### config.mk
export PLATFORM = asap7
export DESIGN_NAME = acc_readout
export DESIGN_NICKNAME = d
export VERILOG_FILES = /design/src/rtl/acc_readout_pkg.sv /design/src/rtl/acc_cpa_cell.sv /design/src/rtl/acc_readout.sv
export SDC_FILE = /design/constraint.sdc
export NUM_CORES = 1
export LEC_CHECK = 0
export ABC_AREA = 1
export BUFFER_PORTS_ARGS = -buffer_cell BUFx2_ASAP7_75t_R
export CAP_MARGIN = 20
export CORE_MARGIN = 2
export CORE_UTILIZATION = 60
export CORNER = TC
export CTS_CLUSTER_SIZE = 28
export DETAILED_ROUTE_END_ITERATION = 7
export GPL_TIMING_DRIVEN = 0
export PLACE_DENSITY = 0.83
export SYNTH_ARGS = -nofsm -noshare
export SYNTH_HDL_FRONTEND = slang
export SYNTH_HIERARCHICAL = 1
export SYNTH_MINIMUM_KEEP_SIZE = 0
export SYNTH_SLANG_ARGS = --single-unit
### constraint.sdc
# times in ps, capacitances in fF
create_clock -name clk -period 710 [get_ports clk]
set_input_delay 35.5 -clock clk [delete_from_list [all_inputs] [get_ports clk]]
set_output_delay 35.5 -clock clk [all_outputs]
set_load 2 [all_outputs]
### src/rtl/acc_readout_pkg.sv
// rtl/acc_readout_pkg.sv - shared types and constants for the carry-save readout
package acc_readout_pkg;

  localparam int WIDTH_DEFAULT = 8;
  localparam int CNT_W         = 5;

  typedef enum logic [1:0] {
    IDLE    = 2'd0,
    COLLECT = 2'd1,
    HOLD    = 2'd2
  } state_t;

endpackage

### src/rtl/acc_cpa_cell.sv
// rtl/acc_cpa_cell.sv - bit-serial full adder folding the carry stream into the sum stream
module acc_cpa_cell (
  input  logic clk,
  input  logic rst,
  input  logic beat,
  input  logic first,
  input  logic sin,
  input  logic cin,
  output logic sum_bit,
  output logic ovf
);

  logic       k;
  logic       c_prev;
  logic [1:0] t;

  // Bit 0 ignores leftover carry/k so a restarted frame never inherits old state.
  always_comb begin
    t       = {1'b0, sin} + (first ? 2'b00 : ({1'b0, c_prev} + {1'b0, k}));
    sum_bit = t[0];
    ovf     = t[1] | cin;
  end

  always_ff @(posedge clk or posedge rst) begin
    if (rst) begin
      k      <= 1'b0;
      c_prev <= 1'b0;
    end else if (beat) begin
      k      <= t[1];
      c_prev <= cin;
    end
  end

endmodule

### src/rtl/acc_readout.sv
// rtl/acc_readout.sv - collects a carry-save bit-serial frame and presents the resolved word
module acc_readout
  import acc_readout_pkg::*;
#(
  parameter int WIDTH = WIDTH_DEFAULT
) (
  input  logic             clk,
  input  logic             rd,
  input  logic             sin,
  input  logic             cin,
  input  logic             in_valid,
  input  logic             in_first,
  output logic             in_ready,
  output logic [WIDTH-1:0] out_word,
  output logic             out_ovf,
  output logic             out_valid,
  input  logic             out_ready,
  output logic             out_err
);

  state_t           state;
  state_t           state_next;
  logic [CNT_W-1:0] cnt;
  logic [WIDTH-1:0] word;
  logic [WIDTH-1:0] word_next;
  logic             ovf;
  logic             err;
  logic             accept;
  logic             start;
  logic             take;
  logic             last;
  logic             bit_val;
  logic             ovf_val;

  acc_cpa_cell u_cell (
    .clk     (clk),
    .rst     (rd),
    .beat    (start | take),
    .first   (start),
    .sin     (sin),
    .cin     (cin),
    .sum_bit (bit_val),
    .ovf     (ovf_val)
  );

  always_ff @(posedge clk or posedge rd) begin
    if (rd) state <= IDLE;
    else    state <= state_next;
  end

  // A first-flagged beat always opens a frame; in HOLD it can only be accepted while retiring.
  always_comb begin
    state_next = state;
    in_ready   = 1'b0;
    if (!rd) in_ready = (state == HOLD) ? out_ready : 1'b1;
    accept = in_valid & in_ready;
    start  = accept & in_first;
    take   = accept & ~in_first & (state == COLLECT);
    last   = take & (cnt == CNT_W'(WIDTH - 1));
    case (state)
      IDLE:    if (start) state_next = COLLECT;
      COLLECT: if (last) state_next = HOLD;
      HOLD:    if (out_ready) state_next = start ? COLLECT : IDLE;
      default: state_next = IDLE;
    endcase
  end

  always_comb begin
    word_next = word;
    for (int i = 0; i < WIDTH; i++) begin
      if (cnt == CNT_W'(i)) word_next[i] = bit_val;
    end
  end

  always_ff @(posedge clk or posedge rd) begin
    if (rd) begin
      cnt  <= '0;
      word <= '0;
      ovf  <= 1'b0;
      err  <= 1'b0;
    end else begin
      err <= start & (state == COLLECT);
      if (start) begin
        cnt  <= CNT_W'(1);
        word <= {{(WIDTH-1){1'b0}}, bit_val};
        ovf  <= 1'b0;
      end else if (take) begin
        cnt  <= cnt + CNT_W'(1);
        word <= word_next;
        if (last) ovf <= ovf_val;
      end
    end
  end

  assign out_word  = word;
  assign out_ovf   = ovf;
  assign out_valid = (state == HOLD);
  assign out_err   = err;

endmodule

==> out/qor.txt, run 1 <==
Status = finished, final reports clean
CTS tree = done
H-tree depth = 1
Worst r2r src = state[0]
Syn Std Cell Area = 20.5 um2
Count leader, synth = INVx1
Synthesized-area fraction occupied by adder cells = 0%
Post-Place Setup Slack = 341 ps
Ordered cell list for the critical path = INVx4 -> NOR2x2 -> AOI21x1 -> NAND3x2 -> INVx2 -> INVx2 -> OAI21x1 -> NOR2x2 -> XOR2x1 -> NAND2x1 -> AND2x2 -> NOR2x2
Routability cong. = 0.491
Postcts setup bufs = 0
Layout Nets = 207
Post-route clock skew = 3.76 ps
Row count = 21
Prevailing post-synth register cell = DFFASRHQNx1
# fillers = 180
Sequential area share after synthesis = 35.2%
Slew headroom = 51.7%
Core area = 32.8 um2
Cell taking the most area after synthesis = DFFASRHQNx1
Root buf cell = BUFx2
Gr busiest metal = M3
Crit path max-delay family = simple AND/OR/NAND/NOR gates
Yosys top cell area share = 35.2%
Full die area = 96.8 um2
Cell variety after synth = 19
Via Count = 1283
Hold slack = 2.03 ps
Actual slew at the worst max-slew pin = 154 ps
M4 Use GR = 1.32%
Post-CTS sizing = 0
Max_cap viols = 0
Cts hold-fix bufs = 1
Post-DP Area = 23.7 um2
Flops & latches, synth = 19
LEAKAGE = 18.9 nW
Post-route antenna net violation count = 0
PD cells = 4740 nW/um2
Share of cells above drive strength 1 = 30.7%
Final hold viol count = 0
Overflow left after global routing = 0
M4 wire length = 19 um
Worst stage delay on the critical path = 87 ps
Top cells by area, synth = DFFASRHQNx1 35%, NOR2x1 11%, AND2x2 7.7%
Final period util = 52.4%
Overall fraction of global-route tracks in use = 4.35%
CP Buf/Inv Count = 3
Iteration-0 DRC Markers = 14
CTS buffer count = 3
Minimum clock period = 372 ps
RSZ-0062 raised after global routing = no
Die height = 9.84 um
Final wirelength = 319 um
Clk sinks = 19
Post-synth top cells = 26 x INVx1, 25 x NOR2x1, 19 x DFFASRHQNx1
Worst hold path class = primary input to asynchronous set/reset pin
Initial Util = 62.4%
Worst endpoint data arrival time = 403 ps
Placed cell count = 236
Critical-path top delay cell = DFFASRHQNx1
Register-to-Register Setup Slack = 338 ps
Clock slew at reported path FFs = 34 ps
XOR/XNOR share of the synthesized area = 2.42%
Max Slew Vio Count = 0
Worst skew pair latency = 47 ps
Post-DP HPWL = 273 um
Critical path class = register to register
Largest net degree at the start of global routing = 19
M3 usage = 9.85%
First-pass GRT wire length = 571 um
Setup_tns = 0 ps
Post-synthesis compound-gate area fraction = 10.4%
Die width = 9.84 um
Iteration count of the initial detailed-routing pass = 2
Drt drc = 0
Clock Path Buffers = 2
Syn Area/Cell = 0.129 um2
Largest family of logic cells by synthesized area = simple AND/OR/NAND/NOR gates
Required @ worst endpoint = 741 ps
Worst R2R End = out_word[4]
Via density = 5.32
Port bufs = 18
Final Util = 74.0%
Critical Path End Type = register
ANT cells = 0
Synthesized instance count = 159
Startpoint types = register
Crit Path Max Fanout = 8
CP most frequent cell = NOR2x2
Vias in the first global route = 1326
# setup viols final = 0
Asr flop ratio synth = 100%
M2 wire length = 113 um
Synthesized-area fraction occupied by and/or/nand/nor cells = 41.8%
M2 Usage GRT = 8.18%
Maximum clock rate = 2690 MHz
Total power = 0.115 mW
Total I/O pin count = 19
Warnings, synthesis = 33
Fin area = 24.2 um2
Area growth syn-to-layout = 18.5%
Non-Filler Instances = 241
Worst VDD drop = 3.23 mV
M3 wire len = 171 um
Final worst-path setup slack = 338 ps
Worst reg2reg path depth = 12
WL per Instance = 1.32 um
-- how the worst max path moves through the flow --
stage | start | to | slack, ps | depth (start not counted)
finish | state[0] | out_word[4] | 338 | 12
global placement | state[0] | out_word[7] | 349 | 13
global route | state[0] | out_word[2] | 323 | 12
floorplan | state[0] | out_word[3] | 361 | 12
detailed placement | state[0] | out_word[4] | 341 | 12
CTS | state[0] | out_word[4] | 334 | 12
-- final cells by class --
cell class,count,area [um2],share of cell area (%)
well taps,42,1.22,5.05
flip-flops and latches,19,7.20,29.7
clock buffers,4,0.423,1.74
tie cells,19,0.831,3.43
inverters,31,1.46,6.02
repair buffers,19,1.39,5.72
multi-input cells,105,11.2,46.1
plain buffers,2,0.525,2.17
-- registers in the layout, indices dropped and copies added (netlist names) --
signal         cells
out_word           8
cnt                5
state              2
out_err            1
out_ovf            1
u_cell/c_prev      1
u_cell/k           1
-- layout by cell type (no fill, tap or decap), types with 2 or more instances in the layout --
master       instances
NOR2x1              25
NAND3x1              5
TIEHIx1             19
OAI21x1              9
INVx1               26
DFFASRHQNx1         19
XOR2x2               2
AOI21x1              7
AND2x2              18
NAND2x1             18
AO21x1               3
AND3x1               6
BUFx2               22
NAND3x2              2
INVx2                4
BUFx12f              2
NOR2x2               8
-- cells by family (layout without fill, tap and decap cells) --
| group | Yosys count | in the layout |
|---|---|---|
| compound gates | 19 | 19 |
| xor+xnor | 3 | 3 |
| buf+inv | 33 | 56 |
| flops | 19 | 19 |
| other cells | 2 | 19 |
| simple gates | 83 | 83 |
-- worst min-delay path: stages --
cell	delay, ps
BUFx2	15
BUFx2	20
INVx1	12
-- layer usage --
| layer | part of all wire [%] | vias to the layer above |
|---|---|---|
| M7 | 0 | - |
| M6 | 0 | 0 |
| M5 | 4.7 | 0 |
| M4 | 6.0 | 18 |
| M3 | 54 | 50 |
| M2 | 35 | 685 |
| M1 | - | 530 |
-- power by group --
part | internal (mW) | total [mW] | switching (mW)
clock network | 0.0103 | 0.0205 | 0.0102
logic | 0.0223 | 0.0560 | 0.0337
registers | 0.0314 | 0.0383 | 0.00687
total | 0.0640 | 0.115 | 0.0507
Note: power is estimated with default switching activity, not from simulation.
==> run 2, diff against run 1 <==
Settings changed: ABC_AREA 1 to 0, CORE_UTILIZATION 60 to 57, PLACE_DENSITY 0.83 to 0.8.
Clock period 710 ps to 345 ps, I/O delays scaled along.
==> run 2 against run 1 <==
Compared with the run above: cell area down 4.3%; via count up 13%; sequential power up 100%; register-to-register slack worse by 330 ps; clock skew up 0.37 ps; cell count down 6.2%; global-route usage up 0.39 points; critical path type unchanged; die area down 1.4%; sequential cell count unchanged; combinational power up 140%.
==> out/qor.txt, run 2 <==
# setup viols final = 0 (unchanged)
Asr flop ratio synth = 100% (unchanged)
LEAKAGE = 17.3 nW (was 18.9 nW)
ANT cells = 0 (unchanged)
Ordered cell list for the critical path = INVx1 -> OR3x2 -> NAND2x1 -> INVx1 -> INVx1 -> NAND2x1 -> XNOR2x2 -> INVx1 -> AND2x2 -> NAND3x1 -> OA221x2 (was INVx4 -> NOR2x2 -> AOI21x1 -> NAND3x2 -> INVx2 -> INVx2 -> OAI21x1 -> NOR2x2 -> XOR2x1 -> NAND2x1 -> AND2x2 -> NOR2x2)
Crit Path Max Fanout = 8 (unchanged)
Sequential area share after synthesis = 38.0% (was 35.2%)
Routability cong. = 0.502 (was 0.491)
Actual slew at the worst max-slew pin = 88.4 ps (was 154 ps)
WL per Instance = 1.65 um (was 1.32 um)
Overall fraction of global-route tracks in use = 4.74% (was 4.35%)
Maximum clock rate = 3000 MHz (was 2690 MHz)
First-pass GRT wire length = 623 um (was 571 um)
Prevailing post-synth register cell = DFFASRHQNx1 (unchanged)
Drt drc = 0 (unchanged)
Vias in the first global route = 1355 (was 1326)
Post-synth top cells = 24 x INVx1, 19 x DFFASRHQNx1, 12 x AND3x1 (was 26 x INVx1, 25 x NOR2x1, 19 x DFFASRHQNx1)
Worst VDD drop = 5.58 mV (was 3.23 mV)
Iteration-0 DRC Markers = 29 (was 14)
Total power = 0.257 mW (was 0.115 mW)
Flops & latches, synth = 19 (unchanged)
Clk sinks = 19 (unchanged)
Total I/O pin count = 19 (unchanged)
Critical Path End Type = register (unchanged)
Minimum clock period = 334 ps (was 372 ps)
Clock slew at reported path FFs = 35 ps (was 34 ps)
Required @ worst endpoint = 380 ps (was 741 ps)
Layout Nets = 194 (was 207)
CTS buffer count = 3 (unchanged)
Count leader, synth = INVx1 (unchanged)
Syn Area/Cell = 0.135 um2 (was 0.129 um2)
Root buf cell = BUFx2 (unchanged)
Warnings, synthesis = 33 (unchanged)
Worst skew pair latency = 46 ps (was 47 ps)
Row count = 20 (was 21)
Via density = 6.41 (was 5.32)
Hold slack = 3.23 ps (was 2.03 ps)
Max reg flops = 8 (unchanged)
Multi-input gate area = 9.74 um2 (was 11.2 um2)
Post-route clock skew = 4.13 ps (was 3.76 ps)
Die width = 9.77 um (was 9.84 um)
Area growth syn-to-layout = 22.2% (was 18.5%)
Final wirelength = 374 um (was 319 um)
Iteration count of the initial detailed-routing pass = 3 (was 2)
Status = finished, final reports clean (unchanged)
Yosys top cell area share = 38.0% (was 35.2%)
Clock Path Buffers = 2 (unchanged)
Max_cap viols = 0 (unchanged)
Critical-path top delay cell = DFFASRHQNx1 (unchanged)
Syn Std Cell Area = 19.0 um2 (was 20.5 um2)
Worst hold path class = primary input to asynchronous set/reset pin (unchanged)
Full die area = 95.4 um2 (was 96.8 um2)
Slew headroom = 72.4% (was 51.7%)
Commonest non-fill, non-tap cells in the layout = 26 x BUFx2, 24 x INVx1, 19 x DFFASRHQNx1, 19 x TIEHIx1, 12 x AND3x1 (was 26 x INVx1, 25 x NOR2x1, 22 x BUFx2)
RSZ-0062 raised after global routing = no (unchanged)
# fillers = 160 (was 180)
Via Count = 1448 (was 1283)
Post-route antenna net violation count = 0 (unchanged)
CP most frequent cell = INVx1 (was NOR2x2)
Initial Util = 62.0% (was 62.4%)
Critical path class = register to register (unchanged)
Worst stage delay on the critical path = 65 ps (was 87 ps)
Largest net degree at the start of global routing = 22 (was 19)
Max Slew Vio Count = 0 (unchanged)
Port bufs = 18 (unchanged)
Final Util = 75.7% (was 74.0%)
Commonest non-fill, non-tap cell in the layout = BUFx2 (was INVx1)
Worst endpoint data arrival time = 369 ps (was 403 ps)
Die height = 9.77 um (was 9.84 um)
Core area = 30.6 um2 (was 32.8 um2)
Final period util = 96.8% (was 52.4%)
Cell taking the most area after synthesis = DFFASRHQNx1 (unchanged)
PD cells = 11100 nW/um2 (was 4740 nW/um2)
CTS tree = done (unchanged)
Synthesized instance count = 140 (was 159)
Startpoint types = register (unchanged)
Cell variety after synth = 34 (was 19)
Overflow left after global routing = 0 (unchanged)
Share of cells above drive strength 1 = 38.7% (was 30.7%)
Final hold viol count = 0 (unchanged)
H-tree depth = 1 (unchanged)
Register Area = 7.20 um2 (unchanged)
Top cells by area, synth = DFFASRHQNx1 38%, OA31x2 5.8%, AND3x1 5.5% (was DFFASRHQNx1 35%, NOR2x1 11%, AND2x2 7.7%)
Post-DP HPWL = 294 um (was 273 um)
[run 2: stage by stage]
stage / cells / instance area, um2 / setup TNS, ps / setup WS, ps
final: 226 / 23.2 / 0 / 11.2
after floorplan: 157 / 19.7 / 0 / 7.84
after global placement: 215 / 22.2 / -29.6 / -17.7
after global routing: 226 / 23.2 / 0 / 1.60
after detailed placement: 215 / 22.2 / -39.1 / -19.2
after CTS: 225 / 23.1 / 0 / 10.6
[run 2: timing repair]
item	CTS	global route
hold buffers	3	1
setup buffers	3	0
hold endpoints to repair	20	1
pin swaps	1	0
resized for setup	0	1
endpoints found under the setup margin	8	1
[run 2: area by class of cell]
class                   instances  area share (%)
clock buffers                   4            1.82
well taps                      40            5.03
tie cells                      19            3.58
multi-input cells              84            42.0
inverters                      28            5.60
plain buffers                   7            2.83
flip-flops and latches         19            31.1
repair buffers                 25            8.05
[run 2: metal layers]
metal	track usage, %	routed length (um)
M3	9.74	185
M5	1.17	11
M4	1.53	37
M2	10.5	139
M6	0	0
M7	0	0
[run 2: cell families (layout without fill, tap and decap cells)]
logic type	after synthesis	count (layout)	share of synthesized area, %
AOI/OAI and AO/OA	27	27	19.5
xor gates and xnor gates	3	3	2.61
adders and majority gates	1	1	0.692
buffers and inverters	35	64	10.3
DFF	19	19	38.0
other	2	19	0.461
and+or+nand+nor	53	53	28.4
[run 2: worst paths after layout]
check,slack (ps),start,depth (start not counted),to
setup / recovery,11,state[0],11,out_word[0]
hold / removal,3,rd,4,u_cell/c_prev
setup reg to reg,11,state[0],11,out_word[0]
hold reg to reg,62,out_word[7],1,out_word[7]
max in group asynchronous,312,rd,3,out_word[7]
min in group clk,6,cin,3,u_cell/c_prev
[run 2: where the power goes]
part / internal [mW] / switching (mW) / total (mW)
combinational: 0.0629 / 0.0739 / 0.137
sequential: 0.0695 / 0.00836 / 0.0779
clock: 0.0211 / 0.0210 / 0.0422
total: 0.154 / 0.103 / 0.257
[run 2: worst max-delay path, delay by kind of cell (launching register included)]
family	cells	cell delay, ps
compound gates	1	24
xor+xnor	1	40
simple gates	5	120
flops	1	65
buf+inv	4	72
